**src/rtl/instruction_fetch_pkg.sv**
```systemverilog
`default_nettype none
`timescale 1ns/1ps
// ============================================================================
//  Module   : instruction_fetch_pkg
//  Purpose  : Shared types and constants for the instruction fetch stage.
//  Revision : 1.0  initial release
// ============================================================================
package instruction_fetch_pkg;

  localparam int          INSTR_WORD_BYTES = 4;
  localparam logic [31:0] INSTR_NOP        = 32'h0000_0013;

  // One buffered fetch result handed to decode
  typedef struct packed {
    logic [31:0] instr;
    logic [31:0] pc;
  } fetch_entry_t;

endpackage
`default_nettype wire

```
**src/rtl/instruction_fetch_if.sv**
```systemverilog
`default_nettype none
`timescale 1ns/1ps
// ============================================================================
//  Module   : instruction_fetch_if
//  Purpose  : Memory request/response, redirect and decode handshake bundle
//             of the instruction fetch stage.
//  Revision : 1.0  initial release
// ============================================================================
interface instruction_fetch_if;

  logic        imem_req_valid;
  logic        imem_req_ready;
  logic [31:0] imem_req_addr;
  logic        imem_rsp_valid;
  logic [31:0] imem_rsp_data;
  logic        redirect_valid;
  logic [31:0] redirect_pc;
  logic        id_valid;
  logic        id_ready;
  logic [31:0] id_instr;
  logic [31:0] id_pc;

  // Fetch stage side
  modport master (
    output imem_req_valid, imem_req_addr, id_valid, id_instr, id_pc,
    input  imem_req_ready, imem_rsp_valid, imem_rsp_data,
           redirect_valid, redirect_pc, id_ready
  );

  // Memory / decode / execute side
  modport slave (
    input  imem_req_valid, imem_req_addr, id_valid, id_instr, id_pc,
    output imem_req_ready, imem_rsp_valid, imem_rsp_data,
           redirect_valid, redirect_pc, id_ready
  );

endinterface
`default_nettype wire

```
**src/rtl/instruction_fetch_queue.sv**
```systemverilog
`default_nettype none
`timescale 1ns/1ps
// ============================================================================
//  Module   : fetch_queue
//  Purpose  : Synchronous FIFO of fetch entries. Flush wins over push/pop;
//             push while full is accepted only together with a pop.
//  Revision : 1.0  initial release
// ============================================================================
module fetch_queue
  import instruction_fetch_pkg::*;
#(
  parameter  int DEPTH = 2,
  localparam int CNT_W = $clog2(DEPTH + 1),
  localparam int PTR_W = (DEPTH > 1) ? $clog2(DEPTH) : 1
) (
  input  wire logic         clk,
  input  wire logic         rst,
  input  wire logic         push,
  input  wire fetch_entry_t push_data,
  input  wire logic         pop,
  input  wire logic         flush,
  output fetch_entry_t      head,
  output logic [CNT_W-1:0]  count,
  output logic              empty,
  output logic              full
);

  fetch_entry_t     r_mem [DEPTH];
  logic [PTR_W-1:0] r_rd_ptr;
  logic [PTR_W-1:0] r_wr_ptr;
  logic [CNT_W-1:0] r_count;
  logic             w_push;
  logic             w_pop;

  function automatic logic [PTR_W-1:0] ptr_inc(input logic [PTR_W-1:0] p);
    return (p == PTR_W'(DEPTH - 1)) ? '0 : p + PTR_W'(1);
  endfunction

  assign empty  = (r_count == '0);
  assign full   = (r_count == CNT_W'(DEPTH));
  assign count  = r_count;
  assign head   = r_mem[r_rd_ptr];
  assign w_pop  = pop && !empty;
  assign w_push = push && (!full || w_pop);

  // Storage, pointers and occupancy
  always_ff @(posedge clk) begin
    if (rst) begin
      r_rd_ptr <= '0;
      r_wr_ptr <= '0;
      r_count  <= '0;
      for (int i = 0; i < DEPTH; i++) begin
        r_mem[i] <= '0;
      end
    end else if (flush) begin
      r_rd_ptr <= '0;
      r_wr_ptr <= '0;
      r_count  <= '0;
    end else begin
      if (w_push) begin
        r_mem[r_wr_ptr] <= push_data;
        r_wr_ptr        <= ptr_inc(r_wr_ptr);
      end
      if (w_pop) begin
        r_rd_ptr <= ptr_inc(r_rd_ptr);
      end
      r_count <= r_count + CNT_W'(w_push) - CNT_W'(w_pop);
    end
  end

endmodule
`default_nettype wire

```
**src/rtl/instruction_fetch.sv**
```systemverilog
`default_nettype none
`timescale 1ns/1ps
// ============================================================================
//  Module   : instruction_fetch
//  Purpose  : Front-end fetch stage. Owns the PC, issues word fetches under a
//             credit limit, buffers in-order responses and hands {instr, pc}
//             to decode. Redirects flush the queue and discard stale
//             in-flight responses.
//  Options  : FETCH_MISALIGN_CHECK_EN adds the fetch_misaligned output and
//             stalls fetch after a redirect to a non word-aligned target.
//  Revision : 1.0  initial release
// ============================================================================
module instruction_fetch
  import instruction_fetch_pkg::*;
#(
  parameter logic [31:0] RESET_PC    = 32'h0000_0000,
  parameter int          QUEUE_DEPTH = 2
) (
  input  wire logic           clk,
  input  wire logic           rst,
  instruction_fetch_if.master bus
`ifdef FETCH_MISALIGN_CHECK_EN
  ,
  output logic                fetch_misaligned
`endif
);

  localparam int CNT_W = $clog2(QUEUE_DEPTH + 1);
  localparam int SUM_W = CNT_W + 2;

  logic [31:0]      r_fetch_pc;
  logic [31:0]      r_resp_pc;
  logic [CNT_W-1:0] r_outstanding;
  logic [CNT_W-1:0] r_drop;

  logic [CNT_W-1:0] w_q_count;
  logic             w_q_empty;
  logic             w_q_full;
  logic             w_q_pop;
  fetch_entry_t     w_q_head;
  fetch_entry_t     w_push_data;

  logic [SUM_W-1:0] w_in_flight;
  logic             w_credit_ok;
  logic             w_hold;
  logic             w_req_fire;
  logic             w_rsp_legal;
  logic             w_rsp_use_drop;
  logic             w_rsp_keep;
  logic [31:0]      w_redirect_target;

`ifdef FETCH_MISALIGN_CHECK_EN
  logic r_misaligned;

  // Sticky misalignment flag, re-evaluated on every redirect
  always_ff @(posedge clk) begin
    if (rst) begin
      r_misaligned <= 1'b0;
    end else if (bus.redirect_valid) begin
      r_misaligned <= (bus.redirect_pc[1:0] != 2'b00);
    end
  end

  assign fetch_misaligned  = r_misaligned;
  assign w_hold            = r_misaligned;
  assign w_redirect_target = bus.redirect_pc;
`else
  assign w_hold            = 1'b0;
  assign w_redirect_target = bus.redirect_pc & ~32'(INSTR_WORD_BYTES - 1);
`endif

  // Every accepted request owns a slot until its entry leaves the queue
  assign w_in_flight = SUM_W'(r_outstanding) + SUM_W'(r_drop) + SUM_W'(w_q_count);
  assign w_credit_ok = (w_in_flight < SUM_W'(QUEUE_DEPTH));

  assign bus.imem_req_valid = !rst && !bus.redirect_valid && w_credit_ok && !w_hold;
  assign bus.imem_req_addr  = r_fetch_pc;
  assign w_req_fire         = bus.imem_req_valid && bus.imem_req_ready;

  // Responses with nothing in flight are ignored; stale ones burn a drop credit
  assign w_rsp_legal    = bus.imem_rsp_valid && ((r_outstanding != '0) || (r_drop != '0));
  assign w_rsp_use_drop = w_rsp_legal && (r_drop != '0);
  assign w_rsp_keep     = w_rsp_legal && (r_drop == '0) && !bus.redirect_valid;

  assign w_push_data = '{instr: bus.imem_rsp_data, pc: r_resp_pc};
  assign w_q_pop     = !w_q_empty && bus.id_ready;

  // PC tracking and outstanding/drop accounting
  always_ff @(posedge clk) begin
    if (rst) begin
      r_fetch_pc    <= RESET_PC;
      r_resp_pc     <= RESET_PC;
      r_outstanding <= '0;
      r_drop        <= '0;
    end else if (bus.redirect_valid) begin
      r_fetch_pc    <= w_redirect_target;
      r_resp_pc     <= w_redirect_target;
      r_outstanding <= '0;
      r_drop        <= r_drop + r_outstanding - CNT_W'(w_rsp_legal);
    end else begin
      if (w_req_fire) begin
        r_fetch_pc <= r_fetch_pc + 32'(INSTR_WORD_BYTES);
      end
      if (w_rsp_keep) begin
        r_resp_pc <= r_resp_pc + 32'(INSTR_WORD_BYTES);
      end
      r_outstanding <= r_outstanding + CNT_W'(w_req_fire) - CNT_W'(w_rsp_keep);
      if (w_rsp_use_drop) begin
        r_drop <= r_drop - CNT_W'(1);
      end
    end
  end

  fetch_queue #(
    .DEPTH (QUEUE_DEPTH)
  ) u_queue (
    .clk       (clk),
    .rst       (rst),
    .push      (w_rsp_keep),
    .push_data (w_push_data),
    .pop       (w_q_pop),
    .flush     (bus.redirect_valid),
    .head      (w_q_head),
    .count     (w_q_count),
    .empty     (w_q_empty),
    .full      (w_q_full)
  );

  assign bus.id_valid = !w_q_empty;
  assign bus.id_instr = w_q_head.instr;
  assign bus.id_pc    = w_q_head.pc;

`ifndef SYNTHESIS
  // Protocol and credit sanity checks
  always_ff @(posedge clk) begin
    if (!rst) begin
      assert (!bus.imem_rsp_valid || w_rsp_legal)
        else $error("instruction_fetch: response with no request in flight");
      assert (!(w_rsp_keep && w_q_full && !w_q_pop))
        else $error("instruction_fetch: queue overflow");
    end
  end
`endif

endmodule
`default_nettype wire

```
**src/flat_wrapper.sv**
```systemverilog
// flat-port wrapper written by rule: the top's interface ports become plain ports
module instruction_fetch_flat import instruction_fetch_pkg::*;
#(
  parameter logic [31:0] RESET_PC    = 32'h0000_0000,
  parameter int          QUEUE_DEPTH = 2
)
  (clk, rst, bus_imem_req_valid, bus_imem_req_addr, bus_id_valid, bus_id_instr, bus_id_pc, bus_imem_req_ready, bus_imem_rsp_valid, bus_imem_rsp_data, bus_redirect_valid, bus_redirect_pc, bus_id_ready);
  instruction_fetch_if bus_i ();
  input  wire logic clk;
  input  wire logic rst;
  output wire logic [$bits(bus_i.imem_req_valid)-1:0] bus_imem_req_valid;
  output wire logic [$bits(bus_i.imem_req_addr)-1:0] bus_imem_req_addr;
  output wire logic [$bits(bus_i.id_valid)-1:0] bus_id_valid;
  output wire logic [$bits(bus_i.id_instr)-1:0] bus_id_instr;
  output wire logic [$bits(bus_i.id_pc)-1:0] bus_id_pc;
  input wire logic [$bits(bus_i.imem_req_ready)-1:0] bus_imem_req_ready;
  input wire logic [$bits(bus_i.imem_rsp_valid)-1:0] bus_imem_rsp_valid;
  input wire logic [$bits(bus_i.imem_rsp_data)-1:0] bus_imem_rsp_data;
  input wire logic [$bits(bus_i.redirect_valid)-1:0] bus_redirect_valid;
  input wire logic [$bits(bus_i.redirect_pc)-1:0] bus_redirect_pc;
  input wire logic [$bits(bus_i.id_ready)-1:0] bus_id_ready;
  assign bus_imem_req_valid = bus_i.imem_req_valid;
  assign bus_imem_req_addr = bus_i.imem_req_addr;
  assign bus_id_valid = bus_i.id_valid;
  assign bus_id_instr = bus_i.id_instr;
  assign bus_id_pc = bus_i.id_pc;
  assign bus_i.imem_req_ready = bus_imem_req_ready;
  assign bus_i.imem_rsp_valid = bus_imem_rsp_valid;
  assign bus_i.imem_rsp_data = bus_imem_rsp_data;
  assign bus_i.redirect_valid = bus_redirect_valid;
  assign bus_i.redirect_pc = bus_redirect_pc;
  assign bus_i.id_ready = bus_id_ready;
  instruction_fetch #(.RESET_PC(RESET_PC), .QUEUE_DEPTH(QUEUE_DEPTH)) u_core (.clk(clk), .rst(rst), .bus(bus_i));
endmodule
```
**config.mk**
```make
export PLATFORM = ihp-sg13g2
export DESIGN_NAME = instruction_fetch_flat
export DESIGN_NICKNAME = d
export VERILOG_FILES = /design/src/rtl/instruction_fetch_pkg.sv /design/src/rtl/instruction_fetch_if.sv /design/src/rtl/instruction_fetch_queue.sv /design/src/rtl/instruction_fetch.sv /design/src/flat_wrapper.sv
export SDC_FILE = /design/constraint.sdc
export NUM_CORES = 1
export LEC_CHECK = 0
export BUFFER_PORTS_ARGS = -buffer_cell sg13g2_buf_2
export CAP_MARGIN = 25
export CORE_MARGIN = 20
export CORE_UTILIZATION = 30
export DETAILED_ROUTE_END_ITERATION = 8
export PLACE_DENSITY = 0.51
export SETUP_SLACK_MARGIN = 0.2
export SLEW_MARGIN = 20
export SYNTH_ARGS = -nofsm -noshare
export SYNTH_HDL_FRONTEND = slang
export SYNTH_SLANG_ARGS = --single-unit
export TNS_END_PERCENT = 1
```
**constraint.sdc**
```tcl
create_clock -name clk -period 1.4 [get_ports clk]
set_clock_uncertainty 0.2 [all_clocks]
set_input_delay 0.21 -clock clk [delete_from_list [all_inputs] [get_ports clk]]
set_output_delay 0.21 -clock clk [all_outputs]
set_load 0.1 [all_outputs]
```
# ---- Yosys cells after proc, flatten, opt, wreduce, memory -nomap -nowiden
# Memory sizes are Yosys's and may differ from the RTL's. A register that Yosys moved wholly into a read port is not among the register bits.
# Index checks and enable logic that the tools add are counted.
dict set report classes {
  n_addsub 13
  mul 0
  n_div 0
  n_lt_le_gt_ge 1
  n_eq_ne 1
  n_shift 0
  muxes 19
  n_bitwise 0
  n_reduce_logical 25
}
# op n
set ops {}
lappend ops {{32-bit 2-to-1 mux} 4}
lappend ops {{32-bit by 3-bit adder with 32-bit output (second input constant)} 2}
lappend ops {{64-bit 2-to-1 mux} 1}
lappend ops {{64-bit OR reduction} 1}
lappend ops {{1-bit 2-to-1 mux} 12}
lappend ops {{1-bit logical AND} 10}
lappend ops {{2-bit nonzero test} 5}
lappend ops {{2-bit by 1-bit subtractor with 2-bit output} 3}
lappend ops {{2-bit by 1-bit adder with 2-bit output} 2}
lappend ops {{4-bit by 2-bit adder with 4-bit output} 1}
lappend ops {{1-bit logical NOT} 4}
lappend ops {{2-bit logical NOT} 2}
lappend ops {{4-bit by 2-bit less-than comparator with 1-bit output (second input constant)} 1}
lappend ops {{2-bit 2-to-1 mux} 2}
lappend ops {{2-bit by 2-bit adder with 3-bit output} 1}
lappend ops {{1-bit adder (second input constant)} 2}
lappend ops {{2-bit adder} 1}
lappend ops {{2-bit equality test (second input constant)} 1}
lappend ops {{1-bit logical OR} 2}
lappend ops {{2-bit OR reduction} 1}
lappend ops {{2-bit by 1-bit subtractor with 2-bit output (second input constant)} 1}
dict set report word_totals {
  reg_bits 72
  latch_bits 0
  mem_bits_rw 128
  romBits 0
  in_bits 70
  output_inout_bits 98
  word_cells 69
  mem_count 1
}
# name depth width read_ports rd_ports_with_merged_regs wr line
set memory_table {}
lappend memory_table {u_core.u_queue.r_mem 2 64 1 1 2 instruction_fetch_queue.sv:28} ;# fetch_entry_t r_mem [DEPTH];

# ---- Longest topological paths before layout
# Gate-level depths: netlist of the first run.
dict set report logic_depth {
  ltp_word 12
  mapped_depth 9
  depth_no_buf 5
}

# ---- Hierarchy
# From an unflattened synthesis of the first run, not the netlist that was laid out.
dict set report unflattened {
  cells_unflattened 1078
  hier_area_um2 20042.5
}
# module n_inst cells_each area_per_inst_um2 seq_area_each_um2
set by_module_without_submodules {}
lappend by_module_without_submodules {fetch_queue 1 519 12122.0 6515.5}
lappend by_module_without_submodules {instruction_fetch 1 559 7920.5 3135.3}

# ---- Worst setup path before layout of the first run
# No wires, ideal clock.
dict set report synth_timing {
  kind {register -> register}
  startpoint {register u_core.r_fetch_pc[8], in the netlist u_core.bus.imem_req_addr[8]}
  endpoint {register u_core.r_fetch_pc[21], in the netlist u_core.bus.imem_req_addr[21]}
  setup_ps 139
  arrival_ps 1502
  t_required_ps 1061
  slack_ps -441
  stages_incl_launch_ff 7
  period_less_slack_ps 1841
  cell_sequence {dfrbpq_1 nand4_1 or4_1 buf_2 nor4_2 nand3_1 a221oi_1}
}
dict set report synth_via {
  elab_chain_len 3
}
# item line
set synth_lines {}
lappend synth_lines {{start, declared} instruction_fetch.sv:31} ;# logic [31:0] r_fetch_pc;
lappend synth_lines {{start signal, assigned} instruction_fetch.sv:96} ;# r_fetch_pc <= w_redirect_target;
lappend synth_lines {{start signal, assigned} instruction_fetch.sv:102} ;# r_fetch_pc <= r_fetch_pc + 32'(INSTR_WORD_BYTES);
lappend synth_lines {{32-bit by 3-bit adder with 32-bit output} instruction_fetch.sv:102}
lappend synth_lines {{32-bit 2-to-1 mux} instruction_fetch.sv:101} ;# if (w_req_fire) begin
lappend synth_lines {{32-bit 2-to-1 mux} instruction_fetch.sv:95} ;# end else if (bus.redirect_valid) begin
# Every way passes these cells. The select of a mux whose other input is x is not followed.
# A chain may end at the register's enable or synchronous reset.

==> metrics.txt, run 1 <==
Seq/Total Area, Yosys=51.07%; CTS max path bufs=3; Multi-input gate area=0.007711 mm^2; first-pass GRT wire length=71300 um; worst setup path endpoint=bus_id_instr[20]; FF-to-FF setup slack=-0.15 ns; outcome=finished with violations; Sink Count=193; Mapped Area=0.01851 mm^2; Final Core Density=49.89%; pin count of the biggest net entering global routing=17; Boundary Pins=168; Register-to-Register Path Depth=5; initial antenna violation count=0; Synth Register Bits=193; drt total wl=46150 um; wire length per cell=24.39 um; # DRC=0; routability cong.=0.5612; commonest non-fill, non-tap cell in the layout=o21ai_1; vias in the first global route=10540; diode count=0; failing checks=fanout limit, setup timing; CP Class=reg -> out; Area Growth Syn to Fin=64.31%; worst r2r src=u_core.bus.imem_req_addr[5]; Setup crit end kind=output pin; Layout Nets=1961; part of the cycle the worst path needs=118.6%; worst-margin pin slew=0.3338 ns; mux cell area share after synthesis=0.5881%; Starting DRT DRC Count=421; Inst Count DP=1762; XOR/XNOR share of the synthesized area=2.352%; Syn Area/Cell=14.97 um^2; row cnt=65; tap cells=0; Via-to-Cell Ratio=5.194; fraction of layout cells with a size suffix above 1=25.85%; Leak Pwr=2.214 uW; final worst setup slack=-0.2601 ns; pre-CTS setup slack=-0.2397 ns; max-fanout violation count=1; main combinational cell family by area after synthesis=simple AND/OR/NAND/NOR gates; simple-gate share of the synthesized area=21.52%; TritonCTS Buffers=49; Cells after Synth=1237; Core Box Area=0.06097 mm^2; CP max FO=8; die area=0.08318 mm^2; clock period minus final worst setup slack=1.660 ns; critical path startpoint category=flop; Cell Pwr Density=467.1 mW/mm^2; post-synthesis compound-gate area fraction=14.86%; later-pin clock latency in the skew report=0.38 ns; number of nets still failing antenna checks after routing=0; Non-Filler Instances=1892; Initial Utilization=30.36%; Max-Cap Viols=0; die extent in y=288.4 um; CTS root buf=buf_8; Yosys cell types=34; Max Fclk=0.6024 GHz; DR pass1 iterations=4; Critical Path AT=1.25 ns; RSZ-0062 raised after global routing=true; hpwl dp=35400 um; Final Hold Violating Endpoints=0; Max rail drop VDD=15.58 mV; Final Slew Violations=0; input/output buffers=161; # H-tree levels=5; # fillers=3434; GRT Util Overall=7.261%; Reg area=0.009504 mm^2; final setup fails=216; CTS tree=built; path category of the worst min-delay check=in -> reg; Critical R2R Capture=u_core.bus.imem_req_addr[21]; Die Span X=288.4 um; grt total ovfl=0; via count=9827; Slew Limit Headroom=86.69%; most frequent cells in the layout=221 x o21ai_1, 193 x tiehi, 189 x nand2_1; required time worst endpoint=0.99 ns; Clock Pin Slew Worst Setup and Hold Paths=0.03 ns; Syn. warnings=1
[power breakdown]
group / total (uW) / switching, uW / internal, uW
combinational: 1310 / 707 / 598
sequential: 7660 / 56.5 / 7610
clock: 5240 / 1820 / 3410
total: 14200 / 2590 / 11600
[layer usage]
metal   share of wire, %  wire length (um)  global-route usage [%]  up-vias
Metal5            0.0065                 3                       0        -
Metal4               1.8               810                       0        2
Metal3                47             21820                   12.50      153
Metal2                51             23510                   16.96     4334
Metal1                 -                 -                       -     5338
[worst min-delay path by stage]
stage | startpoint | endpoint | slack (ns) | cells after the start
after floorplan | u_core.u_queue.r_mem[1][62] | u_core.u_queue.r_mem[1][62] | 0.08 | 2
after global placement | u_core.u_queue.r_mem[1][60] | u_core.u_queue.r_mem[1][60] | 0.09 | 2
after detailed placement | u_core.u_queue.r_mem[1][55] | u_core.u_queue.r_mem[1][55] | 0.09 | 2
after CTS | bus_id_ready | u_core.u_queue.count[1] | 0.005 | 5
after global routing | bus_id_ready | u_core.u_queue.count[1] | 0.03 | 5
final | bus_id_ready | u_core.u_queue.count[1] | 0.04 | 5
[through the flow]
stage	setup TNS [ns]	hold WS [ns]	area (um^2)	total power, uW
5_1_grt	-40.53	0.02840	30420	14640
4_1_cts	-23.37	0.005231	29600	14220
2_1_floorplan	-22.60	0.07627	20050	8289
3_3_place_gp	-25.30	0.08746	25710	8689
3_5_place_dp	-28.75	0.08847	25720	8696
6_report	-18.01	0.04110	30420	14210
[critical path, stage by stage, from the launching register on]
cell	delay (ns)
dfrbpq_2	0.19
buf_16	0.09
buf_16	0.08
buf_16	0.07
buf_16	0.07
o21ai_1	0.21
buf_16	0.16
[area by class of cell]
| cell class | instances | area share (%) |
|---|---|---|
| repair buffers | 517 | 31.05 |
| clock buffers | 51 | 4.993 |
| tie cells | 197 | 4.700 |
| flip-flops and latches | 193 | 31.24 |
| clock inverters | 1 | 0.01789 |
| inverters | 148 | 2.648 |
| multi-input cells | 785 | 25.35 |
[sequential cells by signal, summed over array words and instances (netlist names), named ones only]
name	flops
u_core.r_drop	2
u_core.u_queue.r_wr_ptr	1
u_core.r_resp_pc	30
u_core.bus.imem_req_addr	30
u_core.u_queue.r_mem	124
u_core.r_outstanding	2
u_core.u_queue.count	2
u_core.u_queue.r_rd_ptr	1
[repair_timing]
action                     in CTS  in global routing
pin swaps                      38                 38
setup endpoints to repair     284                283
hold buffers                   65                  0
setup buffers                   2                 11
hold endpoints to repair      125                  0
gates resized for setup       167                112
[Yosys cell counts, drive strengths merged]
master  count  area share, %
tiehi       1          0.039
and2       15           0.74
nand3      30            1.5
a22oi      11           0.64
nor2       34            1.3
nand3b      5           0.34
or2         8           0.39
or3         7           0.48
nor2b       6           0.29
dfrbpq    193             51
nand4      25            1.5
nor3       33            1.7
and4       10           0.78
and3       13           0.89
nor4       31            2.0
inv       148            4.4
mux2        6           0.59
or4         6           0.47
xnor2      24            1.9
o21ai     221             11
xor2        6           0.47
a21oi      52            2.6
a21o        6           0.41
tielo       1          0.039
nand2b     11           0.54
buf       109            5.2
a221oi      5           0.39
nand2     220            8.6
[cell families after synthesis]
kind of cell    count (synthesis)
simple gates                  454
compound gates                295
buf+inv                       257
flops                         193
xor+xnor                       30
mux                             6
other cells                     2
(Power assumes the default switching activity.)
==> run 2: changes to the inputs <==
--- a/config.mk
+++ b/config.mk
@@ -7,10 +7,13 @@
 export LEC_CHECK = 0
 export BUFFER_PORTS_ARGS = -buffer_cell sg13g2_buf_2
 export CAP_MARGIN = 25
+export CELL_PAD_IN_SITES_DETAIL_PLACEMENT = 1
+export CELL_PAD_IN_SITES_GLOBAL_PLACEMENT = 1
 export CORE_MARGIN = 20
 export CORE_UTILIZATION = 30
+export CTS_BUF_LIST = sg13g2_buf_16
 export DETAILED_ROUTE_END_ITERATION = 8
-export PLACE_DENSITY = 0.51
+export PLACE_DENSITY = 0.61
 export SETUP_SLACK_MARGIN = 0.2
 export SLEW_MARGIN = 20
 export SYNTH_ARGS = -nofsm -noshare
==> run 2 against run 1 <==
The flow still finishes with violations (fanout limit, setup timing). Cell count shrank 1.0%. Sequential power is essentially flat. Final area shrank 0.36%. Register-to-register slack lost 0.09 ns. Core utilization shrank 0.18 points. Clock power grew 36%. Fmax grew 1.1%. Sequential share of layout area grew 0.072 points. Flip-flop and latch count is the same. Critical path type unchanged. Critical endpoint is now bus_imem_req_valid. Largest cell class unchanged.
==> metrics.txt, run 2 (synthesis results as in run 1) <==
outcome=finished with violations; failing checks=fanout limit, setup timing; # DRC=0; Reg area=0.009491 mm^2; CTS max path bufs=3; combinational share of power=7.7%; drt total wl=50410 um; Setup crit end kind=output pin; tap cells=0; Sw Share=17.51%; CTS tree=built; max incr delay on CP=0.24 ns; grt total ovfl=0; most frequent cells in the layout=221 x o21ai_1, 200 x nand2_1, 193 x tiehi; worst-margin pin slew=0.3016 ns; Final Hold Violating Endpoints=0; vias in the first global route=10880; CP Class=reg -> out; Clock power frac=44.4%; input/output buffers=161; CTS root buf=buf_16; Hold Crit Depth=4; Area Growth Syn to Fin=63.72%; Max rail drop VDD=21.41 mV; initial antenna violation count=0; critical path startpoint category=flop; Layout Nets=1941; Multi-input gate area=0.007677 mm^2; Sink Count=193; via count=9909; number of nets still failing antenna checks after routing=0; Core Box Area=0.06097 mm^2; part of the cycle the worst path needs=117.3%; final worst setup slack=-0.2418 ns; clock period minus final worst setup slack=1.642 ns; die area=0.08318 mm^2; CP max FO=2; Register-to-Register Path Depth=9; GRT Util Overall=7.921%; register with the most flip-flops=u_core.u_queue.r_mem; Final Power=16020 uW; Clock Pin Slew Worst Setup and Hold Paths=0.02 ns; first-pass GRT wire length=77000 um; max-fanout violation count=1; Seq pwr share=47.9%; Max-Cap Viols=0; Non-Filler Instances=1873; die extent in y=288.4 um; later-pin clock latency in the skew report=0.29 ns; switching power=2806 uW; RSZ-0062 raised after global routing=true; Inst Count DP=1735; worst hold margin=0.04606 ns; Max Fclk=0.6091 GHz; Final Slew Violations=0; Slew Limit Headroom=87.97%; pin count of the biggest net entering global routing=17; final setup fails=244; Cell Pwr Density=528.6 mW/mm^2; # fillers=4018; Initial Utilization=30.36%; cell-by-cell trace of the critical path=buf_2, buf_2, or4_1, buf_8, buf_8, nor2_2, buf_16; Die Span X=288.4 um; # H-tree levels=5; diode count=0; Leak Pwr=2.046 uW; routability cong.=0.5401; hpwl dp=38420 um; DR pass1 iterations=4; Via-to-Cell Ratio=5.290; pre-CTS setup slack=-0.2936 ns; TritonCTS Buffers=49; fraction of layout cells with a size suffix above 1=23.71%; wire length per cell=26.91 um; commonest non-fill, non-tap cell in the layout=o21ai_1; final instance area=0.03031 mm^2; Starting DRT DRC Count=407; Critical Path Slowest Stage Cell=or4_1; max reg flops=124; Boundary Pins=168; path category of the worst min-delay check=in -> reg; Critical Path AT=1.23 ns; placed cell area=0.02557 mm^2; row cnt=65; internal power=13210 uW; required time worst endpoint=0.99 ns
## run 2: area by class of cell
class                           instances  share of cell area (%)
Clock buffer                           49                   7.334
Multi-Input combinational cell        785                   25.33
Tie cell                              197                   4.717
Sequential cell                       193                   31.32
Clock inverter                          4                 0.07184
Inverter                              148                   2.658
Timing Repair Buffer                  497                   28.57
## run 2: routing by layer
metal	wire length, um	vias to the layer above	GRT usage [%]
Metal2	27750	4481	19.66
Metal1	-	5333	-
Metal5	0	-	0
Metal3	22130	95	12.73
Metal4	527	0	0
## run 2: worst paths after layout
path / from / endpoint / slack (ns)
worst min register to register: u_core.u_queue.r_mem[1][18] / u_core.u_queue.r_mem[1][18] / 0.09
worst min-delay path: bus_redirect_pc[28] / u_core.r_resp_pc[28] / 0.05
worst max-delay path: u_core.r_outstanding[1] / bus_imem_req_valid / -0.24
worst max register to register: u_core.r_outstanding[1] / u_core.bus.imem_req_addr[17] / -0.24
## run 2: metrics by stage
| stage | TNS, ns | utilization, % |
|---|---|---|
| after floorplan | -22.60 | - |
| after global placement | -31.22 | 41.93 |
| after detailed placement | -38.54 | 41.93 |
| after CTS | -26.93 | 49.01 |
| after global routing | -44.88 | 49.71 |
| final | -23.75 | 49.71 |
## run 2: timing repair
item,4_1_cts,5_1_grt
endpoints found under the hold margin,111,0
setup buffers,13,11
endpoints found under the setup margin,280,278
pin swaps,62,36
resized for setup,146,60
hold buffers,61,0
## run 2: worst max-delay path: cells and delay by family (launching register included)
kind / cells / cell delay [ns]
AND/OR/NAND/NOR: 2 / 0.33
buffers and inverters: 5 / 0.43
flip-flops: 1 / 0.18
## run 2: power by group through the flow
| stage | logic, uW | registers (uW) | clock network, uW |
|---|---|---|---|
| 2_1_floorplan | 392 | 7900 | 0 |
| 3_3_place_gp | 989 | 7720 | 0 |
| 3_5_place_dp | 1000 | 7720 | 0 |
| 4_1_cts | 1190 | 7670 | 7220 |
| 5_1_grt | 1330 | 7680 | 7460 |
| 6_report | 1230 | 7670 | 7120 |
==> run 3: changes to the inputs <==
--- a/config.mk
+++ b/config.mk
@@ -14,6 +14,7 @@
 export CTS_BUF_LIST = sg13g2_buf_16
 export DETAILED_ROUTE_END_ITERATION = 8
 export PLACE_DENSITY = 0.61
+export RECOVER_POWER = 100
 export SETUP_SLACK_MARGIN = 0.2
 export SLEW_MARGIN = 20
 export SYNTH_ARGS = -nofsm -noshare
==> run 3 against run 2 <==
The run still ends with fanout limit, setup timing unresolved. Count of clock-buffer cells in the layout unchanged. Final area down 0.99%. Hold slack barely moved. Via count grew 0.31%. Die area unchanged. Cell count unchanged. Setup slack about the same. Register-to-register slack about the same.
==> metrics.txt, run 3 (synthesis results as in run 1) <==
outcome=finished with violations; failing checks=fanout limit, setup timing; Final Slew Violations=0; path category of the worst min-delay check=in -> reg; most frequent cells in the layout=221 x o21ai_1, 200 x nand2_1, 193 x tiehi; wire length per cell=26.92 um; DR pass1 iterations=4; Cell Pwr Density=532.2 mW/mm^2; Slew Limit Headroom=82.96%; CTS tree=built; Layout Nets=1941; CTS root buf=buf_16; TritonCTS Buffers=49; Initial Utilization=30.36%; # H-tree levels=5; final worst setup slack=-0.2420 ns; final setup fails=244; register with the most flip-flops=u_core.u_queue.r_mem; CP max FO=2; die area=0.08318 mm^2; diode count=0; GRT Util Overall=7.921%; part of the cycle the worst path needs=117.3%; Final Hold Violating Endpoints=0; Critical Path AT=1.23 ns; tap cells=0; Die Span X=288.4 um; grt total ovfl=0; first-pass GRT wire length=77000 um; most used routing layer=Metal2; pin count of the biggest net entering global routing=17; CP Class=reg -> out; vias in the first global route=10880; worst-margin pin slew=0.4272 ns; max-fanout violation count=1; critical path startpoint category=flop; GR Util Metal2=19.66%; Area Growth Syn to Fin=62.10%; drt total wl=50410 um; clock period minus final worst setup slack=1.642 ns; worst hold margin=0.04580 ns; die extent in y=288.4 um; input/output buffers=161; row cnt=65; Leak Pwr=2.055 uW; via count=9940; # DRC=0; number of nets still failing antenna checks after routing=0; Starting DRT DRC Count=427; Core Box Area=0.06097 mm^2; Clock Pin Slew Worst Setup and Hold Paths=0.02 ns; initial antenna violation count=0; Boundary Pins=168; max reg flops=124; Metal3 GRT Util=12.73%; hpwl dp=38420 um; Max Fclk=0.6090 GHz; required time worst endpoint=0.99 ns; later-pin clock latency in the skew report=0.29 ns; Setup crit end kind=output pin; commonest non-fill, non-tap cell in the layout=o21ai_1; placed cell area=0.02557 mm^2; Max rail drop VDD=21.41 mV; fraction of layout cells with a size suffix above 1=23.01%; Setup TNS=-26.74 ns; routability cong.=0.5401; global-route Metal4 utilization=0%; CTS max path bufs=3; final instance area=0.03001 mm^2; Via-to-Cell Ratio=5.307; RSZ-0062 raised after global routing=true; Max-Cap Viols=0; Sink Count=193; # fillers=4045
[run 3: where the power goes]
group / switching, uW / internal, uW
combinational: 712 / 472
clock: 2040 / 5080
sequential: 48.8 / 7620
total: 2800 / 13200
[run 3: metrics by stage]
stage	worst slack, ns	total power [uW]	util [%]	cells
after global placement	-0.2389	8706	41.93	1735
after global routing	-0.3120	16410	49.22	1873
after floorplan	-0.2359	8289	-	1432
final	-0.2420	15970	49.22	1873
after CTS	-0.2405	16080	49.01	1862
after detailed placement	-0.2936	8721	41.93	1735
[run 3: cell type report]
cell class,count,area (um^2),area share [%]
Clock buffer,49,2223,7.407
Clock inverter,4,21.77,0.07256
Inverter,148,805.6,2.685
Multi-Input combinational cell,785,7655,25.51
Sequential cell,193,9484,31.60
Tie cell,197,1430,4.764
Timing Repair Buffer,497,8390,27.96
[run 3: worst paths after layout]
path	startpoint	end	slack, ns	cells past startpoint
setup / recovery	u_core.r_outstanding[1]	bus_imem_req_valid	-0.24	7
hold / removal	bus_redirect_pc[28]	u_core.r_resp_pc[28]	0.05	4
setup reg to reg	u_core.r_outstanding[1]	u_core.bus.imem_req_addr[17]	-0.23	9
hold reg to reg	u_core.u_queue.r_mem[1][18]	u_core.u_queue.r_mem[1][18]	0.09	2
[run 3: timing repair]
action | in CTS | in global routing
pin swaps | 62 | 36
hold endpoints to repair | 111 | 0
setup endpoints to repair | 280 | 278
resized for setup | 146 | 60
setup buffers | 13 | 11
hold buffers | 61 | 0
[run 3: per-layer routing]
layer | up-vias | wire length, um
Metal1 | 5333 | -
Metal2 | 4513 | 27830
Metal3 | 94 | 22120
Metal4 | 0 | 467
Metal5 | - | 0
[run 3: critical path, cell delays in order, from the launching register on]
cell	delay, ns
dfrbpq_2	0.18
buf_2	0.07
buf_2	0.08
or4_1	0.24
buf_8	0.10
buf_8	0.07
nor2_2	0.09
buf_16	0.11
